**src/rtl/fib_step_sched.sv**
```systemverilog
// Round-robin scheduler that time-shares one Fibonacci stepper (a,b) -> (b,a+b)
// among NUM_REQ requesters, each owning a stored (a,b) context.
module fib_step_sched #(
    parameter int unsigned NUM_REQ = 4,
    parameter int unsigned WIDTH   = 8,
    parameter int unsigned CNT_W   = 8
) (
    input  logic                       clk,
    input  logic                       rst,
    input  logic [NUM_REQ-1:0]         req_valid,
    output logic [NUM_REQ-1:0]         req_ready,
    input  logic [NUM_REQ*CNT_W-1:0]   req_steps,
    input  logic [NUM_REQ-1:0]         req_restart,
    output logic                       rsp_valid,
    input  logic                       rsp_ready,
    output logic [$clog2(NUM_REQ)-1:0] rsp_id,
    output logic [WIDTH-1:0]           rsp_value,
    output logic [WIDTH-1:0]           rsp_next,
    output logic                       busy
);

    localparam int unsigned IdW = $clog2(NUM_REQ);

    typedef enum logic [1:0] {StIdle, StRun, StResp} state_e;

    state_e               state_q;
    logic [WIDTH-1:0]     ctx_a_q [NUM_REQ];
    logic [WIDTH-1:0]     ctx_b_q [NUM_REQ];
    logic [IdW-1:0]       last_grant_q;
    logic [IdW-1:0]       id_q;
    logic [CNT_W-1:0]     rem_q;
    logic [WIDTH-1:0]     a_q;
    logic [WIDTH-1:0]     b_q;
    logic                 rsp_valid_q;
    logic [IdW-1:0]       rsp_id_q;
    logic [WIDTH-1:0]     rsp_value_q;
    logic [WIDTH-1:0]     rsp_next_q;

    logic                 gnt_found;
    logic [IdW-1:0]       gnt_idx;
    logic [IdW-1:0]       cand;
    logic [CNT_W-1:0]     gnt_steps;
    logic                 accept;

    // Search starts just after the last winner and wraps, so nobody starves.
    always_comb begin
        gnt_found = 1'b0;
        gnt_idx   = '0;
        cand      = '0;
        for (int unsigned k = 1; k <= NUM_REQ; k++) begin
            cand = IdW'((32'(last_grant_q) + k) % NUM_REQ);
            if (!gnt_found && req_valid[cand]) begin
                gnt_found = 1'b1;
                gnt_idx   = cand;
            end
        end
    end

    always_comb begin
        req_ready = '0;
        if (rst && (state_q == StIdle) && gnt_found) begin
            req_ready[gnt_idx] = 1'b1;
        end
    end

    assign accept    = |req_ready;
    assign gnt_steps = req_steps[32'(gnt_idx) * CNT_W +: CNT_W];

    always_ff @(posedge clk or negedge rst) begin
        if (!rst) begin
            state_q      <= StIdle;
            last_grant_q <= IdW'(NUM_REQ - 1);
            id_q         <= '0;
            rem_q        <= '0;
            a_q          <= '0;
            b_q          <= '0;
            rsp_valid_q  <= 1'b0;
            rsp_id_q     <= '0;
            rsp_value_q  <= '0;
            rsp_next_q   <= '0;
            for (int i = 0; i < int'(NUM_REQ); i++) begin
                ctx_a_q[i] <= '0;
                ctx_b_q[i] <= WIDTH'(1);
            end
        end else begin
            unique case (state_q)
                StIdle: begin
                    if (accept) begin
                        id_q         <= gnt_idx;
                        rem_q        <= gnt_steps;
                        last_grant_q <= gnt_idx;
                        if (req_restart[gnt_idx]) begin
                            a_q <= '0;
                            b_q <= WIDTH'(1);
                        end else begin
                            a_q <= ctx_a_q[gnt_idx];
                            b_q <= ctx_b_q[gnt_idx];
                        end
                        state_q <= StRun;
                    end
                end
                StRun: begin
                    if (rem_q != '0) begin
                        a_q   <= b_q;
                        b_q   <= a_q + b_q;
                        rem_q <= rem_q - 1'b1;
                    end else begin
                        ctx_a_q[id_q] <= a_q;
                        ctx_b_q[id_q] <= b_q;
                        rsp_value_q   <= a_q;
                        rsp_next_q    <= b_q;
                        rsp_id_q      <= id_q;
                        rsp_valid_q   <= 1'b1;
                        state_q       <= StResp;
                    end
                end
                StResp: begin
                    if (rsp_ready) begin
                        rsp_valid_q <= 1'b0;
                        state_q     <= StIdle;
                    end
                end
                default: state_q <= StIdle;
            endcase
        end
    end

    assign rsp_valid = rsp_valid_q;
    assign rsp_id    = rsp_id_q;
    assign rsp_value = rsp_value_q;
    assign rsp_next  = rsp_next_q;
    assign busy      = (state_q != StIdle);

endmodule
```
**config.mk**
```make
export PLATFORM = asap7
export DESIGN_NAME = fib_step_sched
export DESIGN_NICKNAME = d
export VERILOG_FILES = /design/src/rtl/fib_step_sched.sv
export SDC_FILE = /design/constraint.sdc
export NUM_CORES = 1
export LEC_CHECK = 0
export ABC_AREA = 0
export BUFFER_PORTS_ARGS = -buffer_cell BUFx2_ASAP7_75t_R
export CELL_PAD_IN_SITES_DETAIL_PLACEMENT = 0
export CELL_PAD_IN_SITES_GLOBAL_PLACEMENT = 1
export CORE_UTILIZATION = 49
export CORNER = WC
export DETAILED_ROUTE_END_ITERATION = 8
export PLACE_DENSITY = 0.85
export SETUP_SLACK_MARGIN = 50.0
export SYNTH_ARGS = -nofsm -noshare
export SYNTH_HDL_FRONTEND = slang
export SYNTH_SLANG_ARGS = --single-unit
```
**constraint.sdc**
```tcl
# times in ps, capacitances in fF
create_clock -name clk -period 720 [get_ports clk]
set_input_delay 0 -clock clk [delete_from_list [all_inputs] [get_ports clk]]
set_output_delay 0 -clock clk [all_outputs]
set_load 3 [all_outputs]
```
==> flow_metrics.env, run 1 <==
export IMPL_cp_arrival_ps=702
export IMPL_cts_setup_buffers=0
export IMPL_async_flop_share_pct=100
export IMPL_rows=52
export IMPL_reg2reg_setup_slack_ps=102
export IMPL_drc=0
export IMPL_path_clk_slew_ps=22
export IMPL_final_nets=904
export IMPL_status="finished clean"
export IMPL_crit_required_ps=804
export IMPL_rr_endpoint="b_q[6]"
export IMPL_crit_start="a_q[1]"
export IMPL_cp_start_kind="register"
export IMPL_ys_seq_area_share_pct=43.3
export IMPL_core_um2=199
export IMPL_critPathKind="register to register"
export IMPL_drive_gt1_share_pct=37.1
export IMPL_hp_class="primary input to register"
export IMPL_clock_skew_ps=8.57
export IMPL_synthTopCellsByArea="DFFASRHQNx1 (43%), AOI21x1 (7.4%), OA21x2 (6.9%)"
export IMPL_synth_top_area_share_pct=43.3
export IMPL_drtIter0Drc=244
export IMPL_grt_start_max_net_pins=82
export IMPL_firstDrtPassIters=4
export IMPL_setup_violations_final=0
export IMPL_fin_cells=975
export IMPL_dp_hpwl_mm=1.56
export IMPL_clockRootBuffer="BUFx4"
export IMPL_synth_area_leader_cell="DFFASRHQNx1"
export IMPL_drt_m2_wl_um=811
export IMPL_ys_warn_count=1
export IMPL_whs_endpoint="rem_q[6]"
export IMPL_crit_fanout=9
export IMPL_multi_input_area_um2=48.6
export IMPL_fill_cells=1002
export IMPL_place_inst=909
export IMPL_tightest_slew_ps=223
export IMPL_wl_m3_mm=1.10
export IMPL_dieHeight_um=16.2
export IMPL_syn_avg_cell_area_um2=0.148
export IMPL_start_util_pct=49.8
export IMPL_diodes=0
export IMPL_ys_types=44
export IMPL_synthCells=668
export IMPL_cts_sinks=113
export IMPL_placedInstanceArea_um2=107
export IMPL_hold_viol=0
export IMPL_fmax_ghz=1.62
export IMPL_cts_max_path_buffers=2
export IMPL_ys_flop_type="DFFASRHQNx1"
export IMPL_port_buffer_count=66
export IMPL_final_common_cell="BUFx2"
export IMPL_hold_start="req_steps[30]"
export IMPL_final_cell_area_um2=115
export IMPL_grt_ovfl_total=0
export IMPL_cap_viol_max_count=0
export IMPL_cts_resized=0
export IMPL_synth_seq_cells=113
export IMPL_syn_area_um2=98.9
export IMPL_clock_latency_ps=123
export IMPL_cts_tree="done"
export IMPL_route_m4_wl_um=259
export IMPL_leakagePower_uw=1.22
export IMPL_boundaryPins=67
export IMPL_max_slew_margin_pct=30.2
export IMPL_grt_total_usage_pct=10.6
export IMPL_min_path_cells=6
export IMPL_slew_violations=0
export IMPL_power_density_nw_per_um2=7970
export IMPL_min_period_over_period_pct=85.9
export IMPL_tns_ps=0
export IMPL_rr_worst_depth=9
export IMPL_drt_wl_total_mm=2.25
export IMPL_vias=7345
export IMPL_die_area_um2=263
export IMPL_cts_buffers=17
export IMPL_gp_congestion=0.572
export IMPL_final_cell_mix="BUFx2 (114), DFFASRHQNx1 (113), TIEHIx1 (113), OA21x2 (67), AOI21x1 (63)"
export IMPL_grt_pass1_vias=6639
export IMPL_wl_per_cell_um=2.31
export IMPL_regArea_um2=42.8
export IMPL_dieWidth_um=16.2
export IMPL_syn_to_final_growth_pct=16.2
export IMPL_antenna_left=0
export IMPL_rr_startpoint="a_q[1]"
export IMPL_min_period_ps=618
export IMPL_viasPerCell=7.53
export IMPL_cts_htree_levels=4
export IMPL_rsz0062_at_grt="no"
export IMPL_grt_pass1_wl_mm=3.52
export IMPL_critPathCaptureType="register"
export IMPL_ir_drop_uv=2440
[report_power, final]
| part | internal [uW] | leakage (uW) | total [uW] | switching, uW |
|---|---|---|---|---|
| logic | 236 | 0.883 | 457 | 221 |
| clock network | 98.5 | 0.0995 | 164 | 65.2 |
| registers | 227 | 0.237 | 294 | 66.3 |
[routing by layer]
layer | share of wire [%] | up-vias | global-route usage [%]
M2 | 36 | 4102 | 25.5
M6 | 0 | 0 | 0
M5 | 3.4 | 0 | 3.34
M4 | 12 | 78 | 2.35
M1 | - | 2600 | -
M7 | 0 | - | 0
M3 | 49 | 565 | 20.8
[cell families after synthesis]
logic type	Yosys count	synth area share [%]
buffers and inverters	96	7.52
adders and majority gates	5	0.885
and+or+nand+nor	210	19.8
xor gates and xnor gates	7	1.15
DFF	113	43.3
other	1	0.0442
AOI/OAI and AO/OA	236	27.3
[cell usage after synthesis (all sizes together) (4+ instances only)]
| library cell | n |
|---|---|
| OR4 | 13 |
| AND3 | 63 |
| NAND2 | 41 |
| AO21 | 42 |
| AOI21 | 63 |
| DFFASRHQN | 113 |
| BUF | 59 |
| NOR2 | 14 |
| AO221 | 16 |
| OA211 | 11 |
| XNOR2 | 5 |
| OR2 | 7 |
| OAI21 | 10 |
| OAI22 | 11 |
| AOI211 | 4 |
| INV | 37 |
| AND2 | 60 |
| OA21 | 67 |
| OR3 | 7 |
[how the worst max path moves through the flow]
| stage | end | slack, ps |
|---|---|---|
| after floorplan | b_q[6] | 140 |
| after global placement | b_q[6] | 123 |
| after detailed placement | b_q[6] | 112 |
| after CTS | b_q[6] | 109 |
| after global routing | b_q[6] | 92 |
| final | b_q[6] | 102 |
[through the flow]
step	total power [uW]	hold WS (ps)	utilization [%]	worst slack [ps]
2_1_floorplan	680	-42.8	-	140
6_report	915	5.69	57.8	102
5_1_grt	946	2.99	57.8	92.2
3_5_place_dp	737	21.9	54.0	112
4_1_cts	913	1.44	57.8	109
3_3_place_gp	728	22.6	54.0	123
[flip-flops by register name (all words and copies together) (netlist names)]
| name | cells |
|---|---|
| ctx_a_q | 32 |
| ctx_b_q | 32 |
| a_q | 8 |
| b_q | 8 |
| rem_q | 8 |
| rsp_next | 8 |
| rsp_value | 8 |
| id_q | 2 |
| last_grant_q | 2 |
| rsp_id | 2 |
| state_q | 2 |
| rsp_valid | 1 |
[final cells by class]
cell class,instances,area share (%)
tie cells,113,4.30
flip-flops and latches,113,37.3
well taps,104,2.64
inverters,37,1.42
clock buffers,21,3.59
clock inverters,11,0.813
multi-input cells,458,42.3
repair buffers,118,7.64
[what timing repair did]
action / 4_1_cts / 5_1_grt
hold endpoints to repair: 116 / 0
hold buffers: 34 / 0
endpoints found under the setup margin: 0 / 0
[critical path, cell delays in order, from the launching register on]
cell         delay [ps]
DFFASRHQNx1         143
OA22x2               65
OA211x2              53
OR4x1                66
AO21x1               42
FAx1                 37
XOR2x2               50
XNOR2x2              53
OA222x2              50
AOI21x1              19
(Power assumes the default switching activity.)
==> run 2: changes to the inputs <==
--- a/config.mk
+++ b/config.mk
@@ -9,6 +9,7 @@
 export BUFFER_PORTS_ARGS = -buffer_cell BUFx2_ASAP7_75t_R
 export CELL_PAD_IN_SITES_DETAIL_PLACEMENT = 0
 export CELL_PAD_IN_SITES_GLOBAL_PLACEMENT = 1
+export CORE_ASPECT_RATIO = 1.75
 export CORE_UTILIZATION = 49
 export CORNER = WC
 export DETAILED_ROUTE_END_ITERATION = 8
==> flow_metrics.env, run 2 (synthesis results as in run 1) <==
export IMPL_rsz0062_at_grt="no"
export IMPL_grt_start_max_net_pins=62
export IMPL_clockRootBuffer="BUFx4"
export IMPL_tns_ps=0
export IMPL_die_area_um2=265
export IMPL_gp_congestion=0.596
export IMPL_drive_gt1_share_pct=37.3
export IMPL_clock_latency_ps=124
export IMPL_rr_startpoint="a_q[1]"
export IMPL_ir_drop_uv=4090
export IMPL_path_clk_slew_ps=22
export IMPL_wl_per_cell_um=2.25
export IMPL_cp_endpoint="b_q[6]"
export IMPL_start_util_pct=49.6
export IMPL_drc=0
export IMPL_fmax_ghz=1.62
export IMPL_crit_fanout=9
export IMPL_diodes=0
export IMPL_critPathCaptureType="register"
export IMPL_final_cell_area_um2=116
export IMPL_cts_max_path_buffers=2
export IMPL_placedInstanceArea_um2=108
export IMPL_vias=7254
export IMPL_firstDrtPassIters=4
export IMPL_cap_viol_max_count=0
export IMPL_critPathKind="register to register"
export IMPL_tightest_slew_ps=231
export IMPL_max_stage_delay_ps=145
export IMPL_max_slew_margin_pct=27.7
export IMPL_cp_depth=9
export IMPL_clock_skew_ps=8.05
export IMPL_grt_ovfl_total=0
export IMPL_hp_class="primary input to asynchronous set/reset pin"
export IMPL_crit_family="compound AO/OA/AOI/OAI gates"
export IMPL_drt_wl_total_mm=2.28
export IMPL_slew_violations=0
export IMPL_core_um2=199
export IMPL_leakagePower_uw=1.22
export IMPL_cts_sinks=113
export IMPL_grt_pass1_vias=6925
export IMPL_dp_hpwl_mm=1.64
export IMPL_reg_top3="ctx_a_q: 32 flops, ctx_b_q: 32 flops"
export IMPL_final_cell_mix="BUFx2 (118), DFFASRHQNx1 (113), TIEHIx1 (113), OA21x2 (67), AOI21x1 (63)"
export IMPL_hold_viol=0
export IMPL_min_period_over_period_pct=85.5
export IMPL_final_common_cell="BUFx2"
export IMPL_syn_to_final_growth_pct=17.5
export IMPL_power_density_nw_per_um2=7900
export IMPL_setup_violations_final=0
export IMPL_rows=69
export IMPL_port_buffer_count=66
export IMPL_reg2reg_setup_slack_ps=104
export IMPL_crit_start="a_q[1]"
export IMPL_hold_ws_ps=0.893
export IMPL_cts_htree_levels=4
export IMPL_path_buf_inv=0
export IMPL_antenna_left=0
export IMPL_boundaryPins=67
export IMPL_critPathSlowestCell="DFFASRHQNx1"
export IMPL_status="finished clean"
export IMPL_cp_start_kind="register"
export IMPL_crit_required_ps=807
export IMPL_cp_arrival_ps=702
export IMPL_final_nets=907
export IMPL_cts_tree="done"
export IMPL_power_uw=917
export IMPL_rr_endpoint="b_q[6]"
export IMPL_cts_buffers=17
export IMPL_viasPerCell=7.17
export IMPL_rr_worst_depth=9
export IMPL_path_cells="OA22x2, OA211x2, OR4x1, AO21x1, FAx1, XOR2x2, XNOR2x2, OA222x2, AOI21x1"
export IMPL_grt_pass1_wl_mm=3.61
export IMPL_drtIter0Drc=170
export IMPL_dieWidth_um=12.7
export IMPL_grt_total_usage_pct=10.8
export IMPL_min_period_ps=616
export IMPL_dieHeight_um=20.8
run 2: cell count changes in the layout (fill, tap and decap cells not counted), sizes merged:
cell	previous run	this run
BUF	139	143
INV	48	47
run 2: final cells by class:
cell class / instances / area, um2
fill: 1050 / 83.1
multi-input combinational: 458 / 48.6
sequential: 113 / 42.8
timing repair buffer: 121 / 9.03
tie: 113 / 4.94
clock buffer: 22 / 4.20
tap: 138 / 4.02
inverter: 37 / 1.63
clock inverter: 10 / 0.904
run 2: power by group:
part | switching [uW] | internal, uW
sequential | 63.9 | 227
clock | 65.8 | 99.7
combinational | 223 | 237
total | 352 | 564
run 2: timing repair:
| action | CTS | global route |
|---|---|---|
| pin swaps | 0 | 0 |
| hold buffers | 35 | 0 |
| setup buffers | 0 | 2 |
| endpoints found under the hold margin | 60 | 0 |
| setup endpoints to repair | 2 | 2 |
run 2: metrics by stage:
step | cells | util, % | setup slack (ps)
final | 1012 | 58.3 | 104
after detailed placement | 943 | 54.3 | 114
after global routing | 1012 | 58.3 | 87.4
after global placement | 943 | 54.3 | 116
after CTS | 1010 | 58.2 | 70.7
after floorplan | 780 | - | 140
run 2: worst min-delay path by stage:
stage,depth (start not counted),to,from,slack (ps)
6_report,6,rsp_valid,rst,0.9
5_1_grt,6,rem_q[6],req_steps[14],0.4
4_1_cts,6,rem_q[4],req_steps[12],2
3_5_place_dp,1,rsp_valid,rst,34
3_3_place_gp,1,rsp_valid,rst,31
2_1_floorplan,0,ctx_b_q[0],rst,-43
run 2: routing by layer:
metal | global-route usage (%) | wire (um)
M2 | 21.6 | 688
M3 | 24.8 | 1310
M4 | 1.68 | 183
M5 | 3.88 | 99
M6 | 0 | 0
M7 | 0 | 0
run 2: worst register-to-register path, stage delays in order (launching register included):
cell and delay, ps:
DFFASRHQNx1 145, OA22x2 66, OA211x2 52, OR4x1 65, AO21x1 43, FAx1 37
XOR2x2 49, XNOR2x2 53, OA222x2 50, AOI21x1 19
==> run 3: changes to the inputs <==
==> constraint.sdc (replaced) <==
# times in ps, capacitances in fF
create_clock -name clk -period 720 [get_ports clk]
set_input_delay 72 -clock clk [delete_from_list [all_inputs] [get_ports clk]]
set_output_delay 72 -clock clk [all_outputs]
set_load 3 [all_outputs]
==> flow_metrics.env, run 3 (synthesis results as in run 1) <==
export IMPL_status="finished clean"
export IMPL_path_clk_slew_ps=23
export IMPL_vias=7015
export IMPL_pre_cts_ws_ps=128
export IMPL_rr_worst_depth=7
export IMPL_cts_max_path_buffers=2
export IMPL_worst_slack_ps=79.9
export IMPL_core_um2=199
export IMPL_clock_skew_ps=8.77
export IMPL_diodes=0
export IMPL_hp_class="primary input to register"
export IMPL_cts_tree="done"
export IMPL_drc=0
export IMPL_cts_setup_buffers=0
export IMPL_placedInstanceArea_um2=108
export IMPL_tightest_slew_ps=244
export IMPL_clock_latency_ps=125
export IMPL_fmax_ghz=1.56
export IMPL_die_area_um2=265
export IMPL_final_nets=874
export IMPL_grt_pass1_wl_mm=3.47
export IMPL_critPathKind="register to primary output"
export IMPL_hold_viol=0
export IMPL_dieWidth_um=12.7
export IMPL_cp_arrival_ps=568
export IMPL_cts_buffers=17
export IMPL_clockRootBuffer="BUFx4"
export IMPL_cts_sinks=113
export IMPL_start_util_pct=49.6
export IMPL_tns_ps=0
export IMPL_cap_viol_max_count=0
export IMPL_boundaryPins=67
export IMPL_leakagePower_uw=1.19
export IMPL_crit_required_ps=648
export IMPL_crit_fanout=14
export IMPL_syn_to_final_growth_pct=16.2
export IMPL_rsz0062_at_grt="no"
export IMPL_final_cell_area_um2=115
export IMPL_viasPerCell=7.17
export IMPL_cts_htree_levels=4
export IMPL_gp_congestion=0.587
export IMPL_antenna_left=0
export IMPL_rows=69
export IMPL_grt_start_max_net_pins=50
export IMPL_firstDrtPassIters=4
export IMPL_slew_violations=0
export IMPL_regArea_um2=42.8
export IMPL_grt_pass1_vias=6580
export IMPL_reg_top3="ctx_a_q: 32 flops, ctx_b_q: 32 flops"
export IMPL_grt_ovfl_total=0
export IMPL_multi_input_area_um2=48.7
export IMPL_dp_hpwl_mm=1.62
export IMPL_cp_start_kind="register"
export IMPL_final_cell_mix="DFFASRHQNx1 (113), TIEHIx1 (113), BUFx2 (84), OA21x2 (67), AOI21x1 (63)"
export IMPL_ir_drop_uv=5510
export IMPL_drt_m2_wl_um=662
export IMPL_port_buffer_count=66
export IMPL_wl_m3_mm=1.28
export IMPL_min_period_over_period_pct=88.9
export IMPL_drt_wl_total_mm=2.22
export IMPL_critPathCaptureType="primary output"
export IMPL_grt_total_usage_pct=10.4
export IMPL_dieHeight_um=20.8
export IMPL_route_m4_wl_um=181
export IMPL_fill_cells=1031
export IMPL_drtIter0Drc=150
export IMPL_drive_gt1_share_pct=35.0
export IMPL_wl_per_cell_um=2.27
export IMPL_min_period_ps=640
export IMPL_max_slew_margin_pct=23.8
export IMPL_min_path_cells=4
export IMPL_power_density_nw_per_um2=7880
export IMPL_setup_violations_final=0
## run 3: cell count changes in the layout (fill, tap and decap cells not counted), sizes merged
| cell | delta |
|---|---|
| CKINVDC | +5 |
| BUF | -36 |
| INV | -2 |
## run 3: final timing paths
kind | slack [ps] | endpoint | startpoint
worst max-delay path | 80 | req_ready[2] | last_grant_q[1]
worst min-delay path | 10 | state_q[1] | rsp_ready
worst max register to register | 116 | a_q[4] | last_grant_q[1]
worst min register to register | 82 | ctx_a_q[0] | ctx_a_q[0]
max in group asynchronous | 549 | ctx_b_q[0] | rst
min in group asynchronous | 44 | rem_q[3] | rst
## run 3: timing repair
item	4_1_cts	5_1_grt
hold endpoints to repair	32	0
hold buffers	3	0
endpoints found under the setup margin	0	1
gates resized for setup	0	2
## run 3: routing by layer
layer | part of all wire, % | vias up | track usage (%)
M1 | - | 2541 | -
M2 | 30 | 3941 | 20.3
M3 | 57 | 448 | 24.2
M4 | 8.1 | 85 | 1.77
M5 | 4.6 | 0 | 4.08
M6 | 0 | 0 | 0
M7 | 0 | - | 0
## run 3: layout make-up
cell class	count	share of cell area [%]
Multi-Input combinational cell	458	42.4
Sequential cell	113	37.3
Timing Repair Buffer	88	5.66
Tie cell	113	4.30
Tap cell	138	3.50
Clock buffer	19	3.29
Clock inverter	13	2.13
Inverter	37	1.42
## run 3: through the flow
stage	std cells	hold slack (ps)	utilization, %	total power (uW)
final	979	9.54	57.6	905
after global routing	979	1.93	57.6	939
after CTS	979	5.78	57.6	905
after detailed placement	944	82.8	54.4	736
after global placement	944	81.6	54.4	728
after floorplan	780	29.2	-	680
## run 3: report_power, final
part | total [uW] | switching, uW | internal (uW)
clock network | 169 | 73.1 | 95.4
logic | 444 | 217 | 227
registers | 292 | 64.8 | 227
total | 905 | 355 | 549
## run 3: worst max-delay path, cell delays in order (launching register included)
cell	delay (ps)
DFFASRHQNx1	144
AO221x2	105
AND2x2	60
NAND2x1	54
NOR2x1	34
BUFx2	46
